This run uses the IHP SG13G2 PDK with a modified .lib file. The gates' delay, capacitance and power values were changed, so the results differ from those of the original IHP SG13G2. The other PDK files (.lef, .gds, wire RC) are unchanged.

[src/rtl/a_sched_pkg.sv]
// Shared types and constants for the A-tile load scheduler.
package a_sched_pkg;

    localparam int DEF_BUF_DEPTH = 64;
    localparam int BUF0_BASE     = 0;
    localparam int BUF1_BASE     = DEF_BUF_DEPTH;

    typedef enum logic [2:0] {
        S_IDLE,
        S_LOAD,
        S_RELEASE,
        S_NEXT,
        S_WAIT_BUF,
        S_DRAIN,
        S_DONE
    } state_t;

endpackage

[src/rtl/a_tile_index_walker.sv]
// Tile start/size counter: rows outer, cols inner, min() clipping at the edges.
module a_tile_index_walker
    import a_sched_pkg::*;
#(
    parameter int IB = 7
) (
    input  logic          clk,
    input  logic          rstn,
    input  logic          init,
    input  logic          step,
    input  logic [IB-1:0] bram_rows,
    input  logic [IB-1:0] bram_cols,
    input  logic [IB-1:0] tile_rows,
    input  logic [IB-1:0] tile_cols,
    output logic [IB-1:0] row_start,
    output logic [IB-1:0] col_start,
    output logic [IB-1:0] row_size,
    output logic [IB-1:0] col_size,
    output logic          last
);

    logic [IB-1:0] rem_r;
    logic [IB-1:0] rem_c;
    logic          row_last;
    logic          col_last;

    // Compare the remainder rather than start+tile so nothing can wrap.
    assign rem_r    = bram_rows - row_start;
    assign rem_c    = bram_cols - col_start;
    assign row_last = rem_r <= tile_rows;
    assign col_last = rem_c <= tile_cols;
    assign row_size = row_last ? rem_r : tile_rows;
    assign col_size = col_last ? rem_c : tile_cols;
    assign last     = row_last && col_last;

    always_ff @(posedge clk or negedge rstn) begin
        if (!rstn) begin
            row_start <= '0;
            col_start <= '0;
        end else if (init) begin
            row_start <= '0;
            col_start <= '0;
        end else if (step) begin
            if (col_last) begin
                col_start <= '0;
                row_start <= row_start + tile_rows;
            end else begin
                col_start <= col_start + tile_cols;
            end
        end
    end

endmodule

[src/rtl/a_tile_load_scheduler.sv]
// Walks A BRAM in tiles, drives the address generator, hands tiles to compute.
// A_TILE_PINGPONG_EN selects two alternating A RAM buffers instead of one.
module a_tile_load_scheduler
    import a_sched_pkg::*;
#(
    parameter int INTEGER_BIT      = 7,
    parameter int A_RAM_ADDR_WIDTH = 7,
    parameter int A_RAM_BUF_DEPTH  = BUF1_BASE
) (
    input  logic                        clk,
    input  logic                        rstn,
    input  logic                        start,
    input  logic                        ws_os,
    input  logic [INTEGER_BIT-1:0]      bram_row_size,
    input  logic [INTEGER_BIT-1:0]      bram_col_size,
    input  logic [INTEGER_BIT-1:0]      tile_row_size,
    input  logic [INTEGER_BIT-1:0]      tile_col_size,
    output logic                        busy,
    output logic                        done,
    output logic                        gen_enable,
    input  logic                        gen_finish,
    output logic                        gen_ws_os,
    output logic [INTEGER_BIT-1:0]      gen_row_size,
    output logic [INTEGER_BIT-1:0]      gen_col_size,
    output logic [INTEGER_BIT-1:0]      gen_row_start,
    output logic [INTEGER_BIT-1:0]      gen_col_start,
    output logic [A_RAM_ADDR_WIDTH-1:0] gen_a_ram_start_addr,
    output logic                        tile_valid,
    output logic [A_RAM_ADDR_WIDTH-1:0] tile_buf_addr,
    output logic [INTEGER_BIT-1:0]      tile_row_size_o,
    output logic [INTEGER_BIT-1:0]      tile_col_size_o,
    input  logic                        tile_ready
);

    localparam int IB = INTEGER_BIT;
    localparam int AW = A_RAM_ADDR_WIDTH;
`ifdef A_TILE_PINGPONG_EN
    localparam bit PP = 1'b1;
`else
    localparam bit PP = 1'b0;
`endif

    state_t        state;
    state_t        state_n;
    logic [IB-1:0] br, bc, tr, tc;
    logic          ws_q;
    logic [1:0]    full;
    logic          fill_ptr;
    logic          rd_ptr;
    logic [IB-1:0] rows_q [2];
    logic [IB-1:0] cols_q [2];
    logic          w_last;
    logic          accept, zero, set_full, take, buf_free;
    logic [1:0]    set_mask, clr_mask;

    assign accept   = (state == S_IDLE) && start;
    assign zero     = (bram_row_size == '0) || (bram_col_size == '0)
                   || (tile_row_size == '0) || (tile_col_size == '0);
    assign set_full = (state == S_LOAD) && gen_finish;
    assign take     = tile_valid && tile_ready;
    assign buf_free = !full[fill_ptr] || (take && (rd_ptr == fill_ptr));
    assign set_mask = {set_full & fill_ptr, set_full & ~fill_ptr};
    assign clr_mask = {take & rd_ptr, take & ~rd_ptr};

    a_tile_index_walker #(.IB(IB)) u_walker (
        .clk       (clk),
        .rstn      (rstn),
        .init      (accept),
        .step      ((state == S_NEXT) && !w_last),
        .bram_rows (br),
        .bram_cols (bc),
        .tile_rows (tr),
        .tile_cols (tc),
        .row_start (gen_row_start),
        .col_start (gen_col_start),
        .row_size  (gen_row_size),
        .col_size  (gen_col_size),
        .last      (w_last)
    );

    always_ff @(posedge clk or negedge rstn) begin
        if (!rstn) state <= S_IDLE;
        else       state <= state_n;
    end

    always_comb begin
        state_n = state;
        unique case (state)
            S_IDLE:     if (start) state_n = zero ? S_DONE : S_LOAD;
            S_LOAD:     if (gen_finish) state_n = S_RELEASE;
            S_RELEASE:  state_n = S_NEXT;
            S_NEXT:     state_n = w_last ? S_DRAIN
                                : (buf_free ? S_LOAD : S_WAIT_BUF);
            S_WAIT_BUF: if (buf_free) state_n = S_LOAD;
            S_DRAIN:    if (full == 2'b00) state_n = S_DONE;
            S_DONE:     state_n = S_IDLE;
            default:    state_n = S_IDLE;
        endcase
    end

    always_comb begin
        gen_enable = (state == S_LOAD);
        done       = (state == S_DONE);
        busy       = (state != S_IDLE);
    end

    // A finished load marks its buffer full on the edge that enters RELEASE.
    always_ff @(posedge clk or negedge rstn) begin
        if (!rstn) begin
            br        <= '0;
            bc        <= '0;
            tr        <= '0;
            tc        <= '0;
            ws_q      <= 1'b0;
            full      <= 2'b00;
            fill_ptr  <= 1'b0;
            rd_ptr    <= 1'b0;
            rows_q[0] <= '0;
            rows_q[1] <= '0;
            cols_q[0] <= '0;
            cols_q[1] <= '0;
        end else begin
            if (accept) begin
                br       <= bram_row_size;
                bc       <= bram_col_size;
                tr       <= tile_row_size;
                tc       <= tile_col_size;
                ws_q     <= ws_os;
                fill_ptr <= 1'b0;
                rd_ptr   <= 1'b0;
            end
            if (set_full) begin
                rows_q[fill_ptr] <= gen_row_size;
                cols_q[fill_ptr] <= gen_col_size;
                fill_ptr         <= PP ? ~fill_ptr : 1'b0;
            end
            if (take) rd_ptr <= PP ? ~rd_ptr : 1'b0;
            full <= (full & ~clr_mask) | set_mask;
        end
    end

    assign gen_ws_os            = ws_q;
    assign gen_a_ram_start_addr = fill_ptr ? AW'(A_RAM_BUF_DEPTH) : AW'(BUF0_BASE);
    assign tile_valid           = full[rd_ptr];
    assign tile_buf_addr        = rd_ptr ? AW'(A_RAM_BUF_DEPTH) : AW'(BUF0_BASE);
    assign tile_row_size_o      = rows_q[rd_ptr];
    assign tile_col_size_o      = cols_q[rd_ptr];

endmodule

[config.mk]
export PLATFORM = ihp-sg13g2
export DESIGN_NAME = a_tile_load_scheduler
export DESIGN_NICKNAME = d
export VERILOG_FILES = /design/src/rtl/a_sched_pkg.sv /design/src/rtl/a_tile_index_walker.sv /design/src/rtl/a_tile_load_scheduler.sv
export SDC_FILE = /design/constraint.sdc
export NUM_CORES = 1
export LEC_CHECK = 0
export BUFFER_PORTS_ARGS = -buffer_cell sg13g2_buf_2
export CAP_MARGIN = 5
export CELL_PAD_IN_SITES_DETAIL_PLACEMENT = 1
export CELL_PAD_IN_SITES_GLOBAL_PLACEMENT = 2
export CORE_MARGIN = 30
export CORE_UTILIZATION = 39
export DETAILED_ROUTE_END_ITERATION = 8
export LIB_FILES = /design/modified/sg13g2_stdcell_typ_1p20V_25C.lib
export PLACE_DENSITY = 0.89
export RECOVER_POWER = 100
export SLEW_MARGIN = 15
export SYNTH_ARGS = -nofsm -noshare
export SYNTH_HDL_FRONTEND = slang
export SYNTH_SLANG_ARGS = --single-unit
[constraint.sdc]
create_clock -name clk -period 3.3 [get_ports clk]
set_clock_uncertainty 0.15 [all_clocks]
set_input_delay 0.495 -clock clk [delete_from_list [all_inputs] [get_ports clk]]
set_output_delay 0.495 -clock clk [all_outputs]
set_load 0.02 [all_outputs]
[ihp-sg13g2_excerpts/config.mk]
# Some lines of ihp-sg13g2/config.mk
# A value set with ?= is a default, which the design's own settings replace.
export DONT_USE_CELLS += \
sg13g2_lgcp_1 \
sg13g2_sighold \
sg13g2_slgcp_1 \
sg13g2_dfrbp_2
export MIN_ROUTING_LAYER    ?= Metal2
export MAX_ROUTING_LAYER    ?= Metal5
[ihp-sg13g2_excerpts/tech.lef]
# Some lines of ihp-sg13g2/lef/sg13g2_tech.lef
LAYER Metal2
  TYPE ROUTING ;
  DIRECTION VERTICAL ;
  PITCH 0.48 ;
  WIDTH 0.20 ;
END Metal2
LAYER Metal3
  TYPE ROUTING ;
  DIRECTION HORIZONTAL ;
  PITCH 0.42 ;
  WIDTH 0.20 ;
END Metal3
LAYER Metal4
  TYPE ROUTING ;
  DIRECTION VERTICAL ;
  PITCH 0.48 ;
  WIDTH 0.20 ;
END Metal4
LAYER Metal5
  TYPE ROUTING ;
  DIRECTION HORIZONTAL ;
  PITCH 0.42 ;
  WIDTH 0.20 ;
END Metal5
# Some lines of ihp-sg13g2/lef/sg13g2_stdcell.lef
SITE CoreSite
  CLASS CORE ;
  SIZE 0.48 BY 3.78 ;
END CoreSite
[ihp-sg13g2_excerpts/setRC.tcl]
# Some lines of ihp-sg13g2/setRC.tcl
# kohm/um and pF/um, for estimates until the routed wires are extracted.
set_layer_rc -layer Metal2 -resistance 2.53519E-03 -capacitance 1.69121E-04
set_layer_rc -layer Metal3 -resistance 1.54329E-03 -capacitance 1.82832E-04
set_layer_rc -layer Metal4 -resistance 6.31424E-04 -capacitance 1.66454E-04
set_layer_rc -layer Metal5 -resistance 6.84051E-04 -capacitance 8.57431E-05
set_wire_rc -signal -resistance 2.07259E-03 -capacitance 1.73072E-04
set_wire_rc -clock -resistance 2.48603E-03 -capacitance 1.44812E-04
[ihp-sg13g2_excerpts/modified/cells.lib]
/* Modified .lib (not the original IHP SG13G2 values) */
/* Excerpt of the modified library that the flow read. Cells: for some kinds of gate, the type with
   the most total area after synthesis of run 1. Some cells of the worst setup path after synthesis
   of run 1 are included. Delay tables are given for some arcs of that path, cut to the rows and
   columns near its slews and loads. Where several tables fit an arc's edges, the slowest sets its
   delay; tables that set no delay on this path are left out. Further tables are examples, with
   their first few index points only. Other cells, attributes and tables are omitted. */
/* /design/modified/sg13g2_stdcell_typ_1p20V_25C.lib (modified) */
library (sg13g2_stdcell_typ_1p20V_25C) {
  delay_model : table_lookup;
  capacitive_load_unit (1,pf);
  leakage_power_unit : "1pW";
  time_unit : "1ns";
  voltage_unit : "1V";
  nom_voltage : 1.2;
  power_lut_template (POWER_7x7ds1) {
    variable_1 : input_transition_time;
    variable_2 : total_output_net_capacitance;
  }
  lu_table_template (TIMING_DELAY_7x7ds1) {
    variable_1 : input_net_transition;
    variable_2 : total_output_net_capacitance;
  }
  power_lut_template (passive_POWER_7x1ds1) {
    variable_1 : input_transition_time;
  }
  cell (sg13g2_a21oi_1) {
    area : 9.072;
    cell_leakage_power : 106.464;
    pin (Y) {
      direction : "output";
      function : "!((A1*A2)+B1)";
      max_capacitance : 0.3;
    }
    pin (A1) {
      direction : "input";
      capacitance : 0.00213988;
    }
    pin (A2) {
      direction : "input";
      capacitance : 0.00216514;
    }
    pin (B1) {
      direction : "input";
      capacitance : 0.00204359;
    }
  }
  cell (sg13g2_a221oi_1) {
    area : 14.5152;
    pin (Y) {
      direction : "output";
      function : "!((A1*A2)+(B1*B2)+C1)";
      max_capacitance : 0.3;
      timing () {
        related_pin : "B2";
        timing_sense : negative_unate;
        timing_type : combinational;
        when : "(A1 * !A2 * B1 * !C1)";
        cell_rise (TIMING_DELAY_7x7ds1) {
          index_1 ("0.0186, 0.0966");
          index_2 ("0.001, 0.0234, 0.039");
          values ( \
            "0.0944557, 0.270072, 0.390855", \
            "0.119915, 0.297079, 0.418155" \
          );
        }
      }
    }
    pin (A1) {
      direction : "input";
      capacitance : 0.00210625;
    }
    pin (A2) {
      direction : "input";
      capacitance : 0.00213175;
    }
    pin (B1) {
      direction : "input";
      capacitance : 0.00207642;
    }
    pin (B2) {
      direction : "input";
      capacitance : 0.00214462;
    }
    pin (C1) {
      direction : "input";
      capacitance : 0.00202769;
    }
  }
  cell (sg13g2_and2_1) {
    area : 9.072;
    cell_leakage_power : 67.4289;
    pin (X) {
      direction : "output";
      function : "(A*B)";
      max_capacitance : 0.3;
      timing () {
        related_pin : "A";
        timing_sense : positive_unate;
        timing_type : combinational;
        cell_rise (TIMING_DELAY_7x7ds1) {
          index_1 ("0.0186, 0.0966");
          index_2 ("0.001, 0.0234, 0.039");
          values ( \
            "0.0895016, 0.182361, 0.24136", \
            "0.132958, 0.227131, 0.286027" \
          );
        }
      }
    }
    pin (A) {
      direction : "input";
      capacitance : 0.00251713;
    }
    pin (B) {
      direction : "input";
      capacitance : 0.00251076;
    }
  }
  cell (sg13g2_buf_1) {
    area : 7.2576;
    cell_leakage_power : 86.0473;
    pin (X) {
      direction : "output";
      function : "A";
      max_capacitance : 0.3;
    }
    pin (A) {
      direction : "input";
      capacitance : 0.00194652;
    }
  }
  cell (sg13g2_buf_2) {
    area : 9.072;
    pin (X) {
      direction : "output";
      function : "A";
      max_capacitance : 0.6;
      timing () {
        related_pin : "A";
        timing_sense : positive_unate;
        timing_type : combinational;
        cell_rise (TIMING_DELAY_7x7ds1) {
          index_1 ("0.0186, 0.0966");
          index_2 ("0.001, 0.0468");
          values ( \
            "0.0487794, 0.109796", \
            "0.0813523, 0.143309" \
          );
        }
      }
    }
    pin (A) {
      direction : "input";
      capacitance : 0.00225256;
    }
  }
  cell (sg13g2_dfrbpq_1) {
    area : 48.9888;
    cell_leakage_power : 316.52;
    pin (Q) {
      direction : "output";
      function : "IQ";
      max_capacitance : 0.3;
      timing () {
        related_pin : "CLK";
        timing_sense : non_unate;
        timing_type : rising_edge;
        cell_rise (TIMING_DELAY_7x7ds1) {
          index_1 ("0.0186, 0.0966");
          index_2 ("0.001, 0.0234, 0.039");
          values ( \
            "0.168817, 0.23928, 0.286062", \
            "0.209394, 0.280478, 0.327385" \
          );
        }
      }
    }
    pin (CLK) {
      direction : "input";
      capacitance : 0.00232653;
      internal_power () {
        rise_power (passive_POWER_7x1ds1) {
          index_1 ("0.0186, 0.0966, 0.174");
          values ( \
            "0.0101631, 0.00980766, 0.00983195" \
          );
        }
      }
    }
    pin (D) {
      direction : "input";
      capacitance : 0.00119248;
    }
    pin (RESET_B) {
      direction : "input";
      capacitance : 0.00427279;
    }
    ff (IQ,IQN) {
      clear : "RESET_B'";
      clocked_on : "CLK";
      next_state : "D";
    }
  }
  cell (sg13g2_inv_1) {
    area : 5.4432;
    cell_leakage_power : 31.5016;
    pin (Y) {
      direction : "output";
      function : "!(A)";
      max_capacitance : 0.3;
      timing () {
        related_pin : "A";
        timing_sense : negative_unate;
        timing_type : combinational;
        cell_rise (TIMING_DELAY_7x7ds1) {
          index_1 ("0.0186, 0.0966");
          index_2 ("0.001, 0.0234, 0.039");
          values ( \
            "0.0176856, 0.0730113, 0.110198", \
            "0.0342567, 0.109546, 0.148214" \
          );
        }
      }
    }
    pin (A) {
      direction : "input";
      capacitance : 0.00266673;
    }
  }
  cell (sg13g2_mux2_1) {
    area : 18.144;
    cell_leakage_power : 236.485;
    pin (X) {
      direction : "output";
      function : "(!S*A0)+(S*A1)";
      max_capacitance : 0.3;
      timing () {
        related_pin : "S";
        timing_sense : negative_unate;
        timing_type : combinational;
        when : "(A0 * !A1)";
        cell_fall (TIMING_DELAY_7x7ds1) {
          index_1 ("0.0186, 0.0966, 0.174");
          index_2 ("0.001, 0.0234");
          values ( \
            "0.174645, 0.257902", \
            "0.21671, 0.299876", \
            "0.243515, 0.326533" \
          );
        }
      }
      internal_power () {
        related_pin : "S";
        rise_power (POWER_7x7ds1) {
          index_1 ("0.0186, 0.0966");
          index_2 ("0.001, 0.0234, 0.039");
          values ( \
            "0.00726142, 0.0075659, 0.0075879", \
            "0.00718834, 0.00747738, 0.0075241" \
          );
        }
      }
    }
    pin (A0) {
      direction : "input";
      capacitance : 0.0025303;
    }
    pin (A1) {
      direction : "input";
      capacitance : 0.002625;
    }
    pin (S) {
      direction : "input";
      capacitance : 0.00459578;
    }
  }
  cell (sg13g2_nand2_1) {
    area : 7.2576;
    cell_leakage_power : 84.4954;
    pin (Y) {
      direction : "output";
      function : "!(A*B)";
      max_capacitance : 0.3;
      timing () {
        related_pin : "A";
        timing_sense : negative_unate;
        timing_type : combinational;
        cell_rise (TIMING_DELAY_7x7ds1) {
          index_1 ("0.0186, 0.0966, 0.174");
          index_2 ("0.001, 0.0234");
          values ( \
            "0.0184016, 0.0703568", \
            "0.0354015, 0.104906", \
            "0.0438852, 0.132279" \
          );
        }
      }
    }
    pin (A) {
      direction : "input";
      capacitance : 0.00196243;
    }
    pin (B) {
      direction : "input";
      capacitance : 0.00202512;
    }
  }
  cell (sg13g2_nor2_1) {
    area : 7.2576;
    cell_leakage_power : 67.9973;
    pin (Y) {
      direction : "output";
      function : "!(A+B)";
      max_capacitance : 0.3;
    }
    pin (A) {
      direction : "input";
      capacitance : 0.00249336;
    }
    pin (B) {
      direction : "input";
      capacitance : 0.00239363;
    }
  }
  cell (sg13g2_nor3_2) {
    area : 16.3296;
    pin (Y) {
      direction : "output";
      function : "!(A+B+C)";
      max_capacitance : 0.6;
      timing () {
        related_pin : "A";
        timing_sense : negative_unate;
        timing_type : combinational;
        cell_fall (TIMING_DELAY_7x7ds1) {
          index_1 ("0.0966, 0.174, 0.3294");
          index_2 ("0.001, 0.0468, 0.078");
          values ( \
            "0.0605764, 0.137251, 0.177065", \
            "0.0795604, 0.176463, 0.222405", \
            "0.105709, 0.236298, 0.293936" \
          );
        }
      }
    }
    pin (A) {
      direction : "input";
      capacitance : 0.00472295;
    }
    pin (B) {
      direction : "input";
      capacitance : 0.00471648;
    }
    pin (C) {
      direction : "input";
      capacitance : 0.00456892;
    }
  }
  cell (sg13g2_o21ai_1) {
    area : 9.072;
    cell_leakage_power : 116.509;
    pin (Y) {
      direction : "output";
      function : "!((A1+A2)*B1)";
      max_capacitance : 0.3;
      timing () {
        related_pin : "A2";
        timing_sense : negative_unate;
        timing_type : combinational;
        cell_rise (TIMING_DELAY_7x7ds1) {
          index_1 ("0.0186, 0.0966, 0.174");
          index_2 ("0.001, 0.0234");
          values ( \
            "0.0543899, 0.201219", \
            "0.0817446, 0.234353", \
            "0.100944, 0.266719" \
          );
        }
      }
      internal_power () {
        related_pin : "B1";
        rise_power (POWER_7x7ds1) {
          index_1 ("0.0186, 0.0966, 0.174");
          index_2 ("0.001, 0.0234");
          values ( \
            "0.00158805, 0.00206962", \
            "0.00144423, 0.0018483", \
            "0.00158327, 0.00171265" \
          );
        }
      }
    }
    pin (A1) {
      direction : "input";
      capacitance : 0.00286582;
    }
    pin (A2) {
      direction : "input";
      capacitance : 0.00283951;
    }
    pin (B1) {
      direction : "input";
      capacitance : 0.00272819;
    }
  }
  cell (sg13g2_or2_1) {
    area : 9.072;
    cell_leakage_power : 98.8097;
    pin (X) {
      direction : "output";
      function : "(A+B)";
      max_capacitance : 0.3;
      timing () {
        related_pin : "A";
        timing_sense : positive_unate;
        timing_type : combinational;
        cell_rise (TIMING_DELAY_7x7ds1) {
          index_1 ("0.0186, 0.0966");
          index_2 ("0.001, 0.0234");
          values ( \
            "0.0636944, 0.138245", \
            "0.105689, 0.180832" \
          );
        }
      }
    }
    pin (A) {
      direction : "input";
      capacitance : 0.00229594;
    }
    pin (B) {
      direction : "input";
      capacitance : 0.00213632;
    }
  }
  cell (sg13g2_tielo) {
    area : 7.2576;
    cell_leakage_power : 39.9151;
    pin (L_LO) {
      direction : "output";
      function : "0";
    }
  }
  cell (sg13g2_xnor2_1) {
    area : 14.5152;
    cell_leakage_power : 185.029;
    pin (Y) {
      direction : "output";
      function : "!(A^B)";
      max_capacitance : 0.3;
      timing () {
        related_pin : "A";
        timing_sense : non_unate;
        timing_type : combinational;
        cell_rise (TIMING_DELAY_7x7ds1) {
          index_1 ("0.0966, 0.174");
          index_2 ("0.001, 0.0234, 0.039");
          values ( \
            "0.0934091, 0.249185, 0.352122", \
            "0.112914, 0.280858, 0.384685" \
          );
        }
      }
    }
    pin (A) {
      direction : "input";
      capacitance : 0.0047223;
    }
    pin (B) {
      direction : "input";
      capacitance : 0.00427418;
    }
  }
}
The following results are with the modified .lib, not the original.
* Cells and area after synthesis of run 1, for the excerpt's cell types
Instances and area:
- dfrbpq_1 | count 61, total area 2988.3 um^2
- mux2_1 | count 61, total area 1106.8 um^2
- o21ai_1 | count 41, total area 372.0 um^2
- nand2_1 | count 47, total area 341.1 um^2
- xnor2_1 | count 23, total area 333.8 um^2
- a21oi_1 | count 36, total area 326.6 um^2
- a221oi_1 | count 22, total area 319.3 um^2
- buf_1 | count 44, total area 319.3 um^2
- nor2_1 | count 31, total area 225.0 um^2
- inv_1 | count 34, total area 185.1 um^2
- or2_1 | count 9, total area 81.6 um^2
- and2_1 | count 7, total area 63.5 um^2
- buf_2 | count 6, total area 54.4 um^2
- nor3_2 | count 2, total area 32.7 um^2
- tielo | count 1, total area 7.3 um^2
- other types (19) | count 117, total area 1311.6 um^2
- all cells | count 542, total area 8068.4 um^2

* Worst setup path after synthesis of run 1, arc by arc
OpenSTA, ideal clock, no wires.
Start of the path: kind register to output, clock arrival at the launching flip-flop 0.0000 ns
Arc by arc:
- dfrbpq_1 | timing arc CLK->Q, transitions rise->rise, input transition 0.0000 ns, fanout 2, load 0.0275 pF, cell delay 0.2417 ns, arrival at the output 0.2417 ns
- buf_8 | timing arc A->X, transitions rise->rise, input transition 0.1291 ns, fanout 8, load 0.0157 pF, cell delay 0.0956 ns, arrival at the output 0.3373 ns
- nor2b_2 | timing arc B_N->Y, transitions rise->rise, input transition 0.0233 ns, fanout 1, load 0.0075 pF, cell delay 0.1070 ns, arrival at the output 0.4444 ns
- buf_8 | timing arc A->X, transitions rise->rise, input transition 0.0571 ns, fanout 8, load 0.0226 pF, cell delay 0.0723 ns, arrival at the output 0.5166 ns
- o21ai_1 | timing arc A1->Y, transitions rise->fall, input transition 0.0231 ns, fanout 4, load 0.0135 pF, cell delay 0.0940 ns, arrival at the output 0.6107 ns
- a221oi_1 | timing arc B2->Y, transitions fall->rise, input transition 0.0900 ns, fanout 1, load 0.0023 pF, cell delay 0.1280 ns, arrival at the output 0.7386 ns
- buf_2 | timing arc A->X, transitions rise->rise, input transition 0.0894 ns, fanout 4, load 0.0122 pF, cell delay 0.0935 ns, arrival at the output 0.8321 ns
- nor3_2 | timing arc B->Y, transitions rise->fall, input transition 0.0343 ns, fanout 1, load 0.0027 pF, cell delay 0.0359 ns, arrival at the output 0.8680 ns
- o21ai_1 | timing arc A2->Y, transitions fall->rise, input transition 0.0362 ns, fanout 2, load 0.0096 pF, cell delay 0.1177 ns, arrival at the output 0.9856 ns
- xnor2_1 | timing arc A->Y, transitions rise->rise, input transition 0.1225 ns, fanout 3, load 0.0104 pF, cell delay 0.1671 ns, arrival at the output 1.1528 ns
- nor3_2 | timing arc A->Y, transitions rise->fall, input transition 0.1393 ns, fanout 2, load 0.0042 pF, cell delay 0.0772 ns, arrival at the output 1.2300 ns
- a221oi_1 | timing arc A2->Y, transitions fall->rise, input transition 0.0480 ns, fanout 1, load 0.0033 pF, cell delay 0.1327 ns, arrival at the output 1.3627 ns
- buf_4 | timing arc A->X, transitions rise->rise, input transition 0.0988 ns, fanout 5, load 0.0239 pF, cell delay 0.1152 ns, arrival at the output 1.4779 ns
- mux2_1 | timing arc S->X, transitions rise->fall, input transition 0.0381 ns, fanout 2, load 0.0225 pF, cell delay 0.2650 ns, arrival at the output 1.7429 ns
End of the path: data arrival time 1.7429 ns, data required time 2.6550 ns, path slack 0.9121 ns

The following results are with the modified .lib, not the original.
==> impl_results.md, run 1 <==
- Setup Crit Path Kind: flop to output pin
- Avg WL per Cell: 32.5 microns
- Tcrit/Tclk final: 92.2%
- Worst Setup Start Kind: flop
- Resize count post-CTS: 0
- Worst path max stage delay: 350 ps
- Critical-path top delay cell: a221oi_1
- Root buf cell: buf_8
- Final WS setup: 256 ps
- TNS Setup: 0 ps
- Sequential element share of the synthesized area: 37.0%
- Yosys warnings: 1
- FILL cells: around 1400
- Failing checks: fanout limit
- Top cells by area, synth: dfrbpq_1, mux2_1, o21ai_1
- Slew Limit Headroom: 82.9%
- Synth Register Bits: 61
- Max Cap Viol: 0
- Final Max Tran Viols: 0
- Die X: around 200 microns
- Slew at the pin with the worst max-slew slack: around 430 ps
- Worst skew pair latency: 230 ps
- Area leader, netlist: dfrbpq_1
- Placer Congestion: 0.566
- Drt first-iter violations: ~160
- Distinct cells, synth: 34
- Avg Cell Area, Syn: around 15 sq um
- Crit path max fanout: 8
- Diodes inserted: 0
- Metal3 track demand over resource: ~11%
- H-tree Lvls: 4
- Post-place setup slack: 481 ps
- Fin nets: 672
- Hold Buf Count CTS: 0
- Critical path cell sequence: nor2b_2 > o21ai_1 > a221oi_1 > nor3_1 > o21ai_1 > xnor2_1 > nor3_2 > a221oi_1 > buf_1 > mux2_1 > buf_2
- Starting Density: 40.2%
- RSZ-0062 raised after global routing: false
- Area occupied by multi-input gates: 4400 sq um
- Busiest grt layer: Metal2
- Total GRT Usage: 6.72%
- Height of the die: 204 microns
- Row count: 37
- Tapcell count: 0
- Share of layout cells above drive strength 1: a little under a tenth
- Layout area overhead: 16.2%
- Post-CTS Setup Bufs: 0
- Vias: 4118
- Final ANT Viol Nets: 0
- Vias in the first global route: 4450
- IO buf count: 80
- Core area: 20100 sq um
- Outcome: finished with violations
- CTS tree: done
- Initial antenna violation count: 0
- Syn Std Cell Area: between 8000 and 9000 sq um
- Total CTS buffers: 17
- Post-synth top area share: a little under two fifths
- Drt pass-1 iters: 6
- Largest net degree at the start of global routing: 17
- Tightest Hold Check Type: flop to flop
- Dpl hpwl: 17100 microns
- FF/Latch Area: about 3000 sq um
- CP Capture Type: output pin
- Minimum clock period: 3040 ps
- Final setup fails: 0
- Clock-pin slew on the worst setup and hold paths: 20 ps
- Global routing usage on Metal2: 15.8%
- CTS Buffer Depth: 2
- First-pass GRT wire length: 31500 microns
- GRT Metal4 Usage: 0.0839%
- Clk sinks: 61
- Die footprint: ~42000 sq um
- Residual DRC: 0
- Max-fanout violation count: 1
- Total gr overflow: 0
- Critical Path AT: 2400 ps
- Critical Path RT: 2650 ps
- Vias per cell: 6.44
- Total wire length: 20800 microns
- Max Clk Rate: 329 MHz
- Hold Fails Final Rpt: 0
- IO Count: 95
- Post-Syn Instances: 542
## logic make-up after synthesis
logic type | synth area share, %
mux | 13.7
compound gates | 15.2
flops | 37.0
buf+inv | 8.16
simple gates | 20.4
other cells | 0.0900
xor+xnor | 5.40
## flip-flops by register name, indices dropped and copies added, names as in the netlist, 7 cells and up
register	count
bc	7
br	7
cols_q	7
rows_q	7
tc	7
tr	7
u_walker.col_start	7
u_walker.row_start	7
## worst max-delay path: cells and delay by family (launching register included)
family,cells,cell delay [ps]
compound gates,4,900
simple gates,3,380
buf+inv,2,250
mux,1,230
xor+xnor,1,210
flops,1,190
## layer usage
layer   wire [microns]  vias up
Metal2           10500     1955
Metal4             343        0
Metal3            9900       67
Metal1               -     2096
Metal5               0        -
## worst paths after layout
kind,start,slack [ps],to,depth (start not counted)
max,u_walker.col_start[0]$_DFFE_PN0P_,260,gen_col_size[0],11
min,u_walker.col_start[4]$_DFFE_PN0P_,170,u_walker.col_start[4]$_DFFE_PN0P_,2
min in group asynchronous,rstn,350,bc[2]$_DFFE_PN0P_,1
min reg2reg,u_walker.col_start[4]$_DFFE_PN0P_,170,u_walker.col_start[4]$_DFFE_PN0P_,2
max in group asynchronous,rstn,1950,u_walker.col_start[0]$_DFFE_PN0P_,5
max reg2reg,u_walker.col_start[0]$_DFFE_PN0P_,640,u_walker.col_start[0]$_DFFE_PN0P_,11
## synth_stat cells
master and n:
a21o_1 10, a21oi_1 36, a21oi_2 1, a221oi_1 22
a22oi_1 6, and2_1 7, and3_1 4, and4_1 2
buf_1 44, buf_2 6, buf_4 2, buf_8 3
dfrbpq_1 61, inv_1 34, mux2_1 61, nand2_1 47
nand2b_1 21, nand2b_2 1, nand3_1 13, nand3b_1 2
nand4_1 6, nor2_1 31, nor2_2 1, nor2b_1 8
nor2b_2 1, nor3_1 19, nor3_2 2, nor4_1 7
nor4_2 3, o21ai_1 41, or2_1 9, tielo 1
xnor2_1 23, xor2_1 7
## cell usage in the layout, fill, tap and decap left out, types with 3 or more instances in the layout
cell      count
and2_1        7
buf_2        37
inv_1        34
nand3_1      13
and3_1        4
xor2_1        7
buf_16       16
nand2b_1     21
dfrbpq_1     61
nor4_2        3
nor2b_1       8
nand2_1      47
nor2_1       31
a22oi_1       6
buf_1        85
tielo        14
nor3_1       20
o21ai_1      41
a21o_1       10
a21oi_1      37
xnor2_1      23
nand4_1       6
nor4_1        7
mux2_1       61
a221oi_1     22
or2_1         9
## final cells by class
type                            count  share of cell area [%]
Sequential cell                    61                    31.9
Timing Repair Buffer              119                    9.87
Multi-Input combinational cell    391                    46.9
Clock buffer                       20                    8.28
Tie cell                           14                    1.08
Inverter                           34                    1.97
## through the flow
stage / utilization [%] / hold slack [ps] / instances / area (sq um)
finish: 46.7 / 166 / 639 / 9380
global route: 46.7 / 219 / 639 / 9380
CTS: 47.2 / 165 / 639 / 9470
detailed placement: 43.3 / 160 / 619 / 8700
global placement: 43.3 / 154 / 619 / 8700
floorplan: - / 195 / 555 / 8160
Power of run 1 is left out: the tool's default activity adds up to more than one toggle a clock period on the data nets, which glitch-free logic cannot reach.
==> run 2, diff against run 1 <==
==> constraint.sdc (replaced) <==
create_clock -name clk -period 3.3 [get_ports clk]
set_clock_uncertainty 0.15 [all_clocks]
set_input_delay 0.33 -clock clk [delete_from_list [all_inputs] [get_ports clk]]
set_output_delay 0.33 -clock clk [all_outputs]
set_load 0.02 [all_outputs]
The following results are with the modified .lib, not the original.
==> impl_results.md, run 2 (synthesized netlist as in run 1, its figures left out) <==
- Outcome: finished with violations
- Failing checks: fanout limit
- Clk sinks: 61 (unchanged)
- Setup slack, reg-to-reg: 520 ps (-120 ps)
- Highest routed layer: Metal4
- Setup Crit Path Kind: flop to output pin
- Core area: 20100 sq um (unchanged)
- Tightest Hold Check Type: primary input to flop
- FILL cells: 1418 (+0.071%)
- Metal4 wire length: 337 microns (-1.7%)
- Most common cell after layout, fill and taps aside: buf_1
- FF-to-FF path depth: 12 (+1)
- Hold Buf Count CTS: 0 (unchanged)
- CP Capture Type: output pin
- Hold_sp: gen_finish
- IO buf count: 80 (unchanged)
- Critical Path RT: 2820 ps (+170 ps)
- Commonest cells after routing, fill and taps aside: buf_1, mux2_1, dfrbpq_1, nand2_1, o21ai_1
- Drt pass-1 iters: 4 (-2)
- Largest net degree at the start of global routing: 17 (unchanged)
- Slew at the pin with the worst max-slew slack: 450 ps (+21.7 ps)
- Total gr overflow: 0 (unchanged)
- Hold Path Depth: 2 (unchanged)
- Die footprint: 41500 sq um (unchanged)
- Placer Congestion: 0.566 (about the same)
- Layout area overhead: 16.0%
- CTS Buffer Depth: 2 (unchanged)
- Crit path max fanout: 8 (unchanged)
- Residual DRC: 0 (unchanged)
- Critical Path AT: 2440 ps (+40 ps)
- TNS Setup: 0 ps (unchanged)
- Vias in the first global route: 4431 (-0.43%)
- H-tree Lvls: 4 (unchanged)
- Total GRT Usage: 6.70% (-0.025 points)
- Worst skew pair latency: 230 ps (about the same)
- Max Clk Rate: 343 MHz (+4.3%)
- Vias: 4101 (-0.41%)
- Max Cap Viol: 0 (unchanged)
- Minimum clock period: 2920 ps (-127 ps)
- Total wire length: 20800 microns (-0.19%)
- Clock-pin slew on the worst setup and hold paths: 20 ps (about the same)
- Reg2reg start: u_walker.col_start[0]$_DFFE_PN0P_
- Diodes inserted: 0 (unchanged)
- First-pass GRT wire length: 31500 microns (about the same)
- Slew Limit Headroom: 82.1% (-0.87 points)
- Vias per cell: 6.43 (-0.26%)
- Worst Setup Start Kind: flop
- Post-CTS Setup Bufs: 0 (unchanged)
- Root buf cell: buf_8
- Dpl hpwl: 16900 microns (-0.75%)
- R2r endpoint: u_walker.col_start[0]$_DFFE_PN0P_
- IO Count: 95 (unchanged)
- Initial antenna violation count: 0 (unchanged)
- Die X: 204 microns (unchanged)
- Total CTS buffers: 17 (unchanged)
- Final setup fails: 0 (unchanged)
- Row count: 37 (unchanged)
- Starting Density: 40.2% (unchanged)
- Avg WL per Cell: 32.5 microns (about the same)
- Routed length on Metal3: 10000 microns (+1.4%)
- RSZ-0062 raised after global routing: false
- Tcrit/Tclk final: 88.4% (-3.8 points)
- Metal2 wire length: 10400 microns (-1.6%)
- Drt first-iter violations: 225 (+42%)
- Resize count post-CTS: 0 (unchanged)
- Hold Fails Final Rpt: 0 (unchanged)
- Min-Delay Endpoint: full[0]$_DFF_PN0_
- CTS tree: done
- Height of the die: 204 microns (unchanged)
- Tapcell count: 0 (unchanged)
- Final ANT Viol Nets: 0 (unchanged)
- Final Max Tran Viols: 0 (unchanged)
- Fin nets: 671 (-0.15%)
- Share of layout cells above drive strength 1: 9.09% (-0.46 points)
- Max-fanout violation count: 1 (unchanged)
## run 2: cell count changes in the layout (fill, tap and decap cells not counted)
cell      before  now
nor3_2         1    0
nand2b_2       1    0
nor3_1        20   21
buf_2         37   36
nand2b_1      21   22
## run 2: worst max path at each step
stage,startpoint,to,slack (ps)
5_1_grt,u_walker.row_start[0]$_DFFE_PN0P_,gen_row_size[0],160
2_1_floorplan,u_walker.col_start[0]$_DFFE_PN0P_,gen_col_size[0],1080
6_report,u_walker.col_start[0]$_DFFE_PN0P_,gen_col_size[4],380
3_5_place_dp,u_walker.col_start[0]$_DFFE_PN0P_,u_walker.row_start[0]$_DFFE_PN0P_,550
4_1_cts,u_walker.col_start[0]$_DFFE_PN0P_,gen_col_size[4],380
3_3_place_gp,u_walker.col_start[0]$_DFFE_PN0P_,u_walker.row_start[0]$_DFFE_PN0P_,710
## run 2: through the flow
stage	std cells	hold slack [ps]	utilization, %	cell area, sq um	setup slack, ps
2_1_floorplan	555	195	-	8160	1080
3_3_place_gp	618	157	43.3	8690	710
3_5_place_dp	618	161	43.3	8690	548
4_1_cts	638	110	47.2	9470	382
5_1_grt	638	107	46.6	9360	159
6_report	638	125	46.6	9360	383
## run 2: layout make-up
class                   instances  area, sq um  area share (%)
repair buffers                118          916            9.79
clock buffers                  20          777            8.30
multi-input cells             391         4390            46.9
flip-flops and latches         61         2990            31.9
tie cells                      14          102            1.09
inverters                      34          185            1.98
## run 2: worst max-delay path, cell delays in order, from the launching register on
cell      delay [ps]
dfrbpq_1         190
nor2b_2          210
o21ai_1          190
a221oi_1         250
nor3_1           100
o21ai_1          150
xnor2_1          190
nor3_1           100
a221oi_1         360
mux2_1           340
buf_1            120
## run 2: metal layers
layer / vias to the layer above / global-route usage, %
Metal5: - / 0
Metal4: 0 / 0.105
Metal3: 60 / 11.5
Metal2: 1943 / 15.5
Metal1: 2098 / -
Power of run 2 is left out for the same reason.
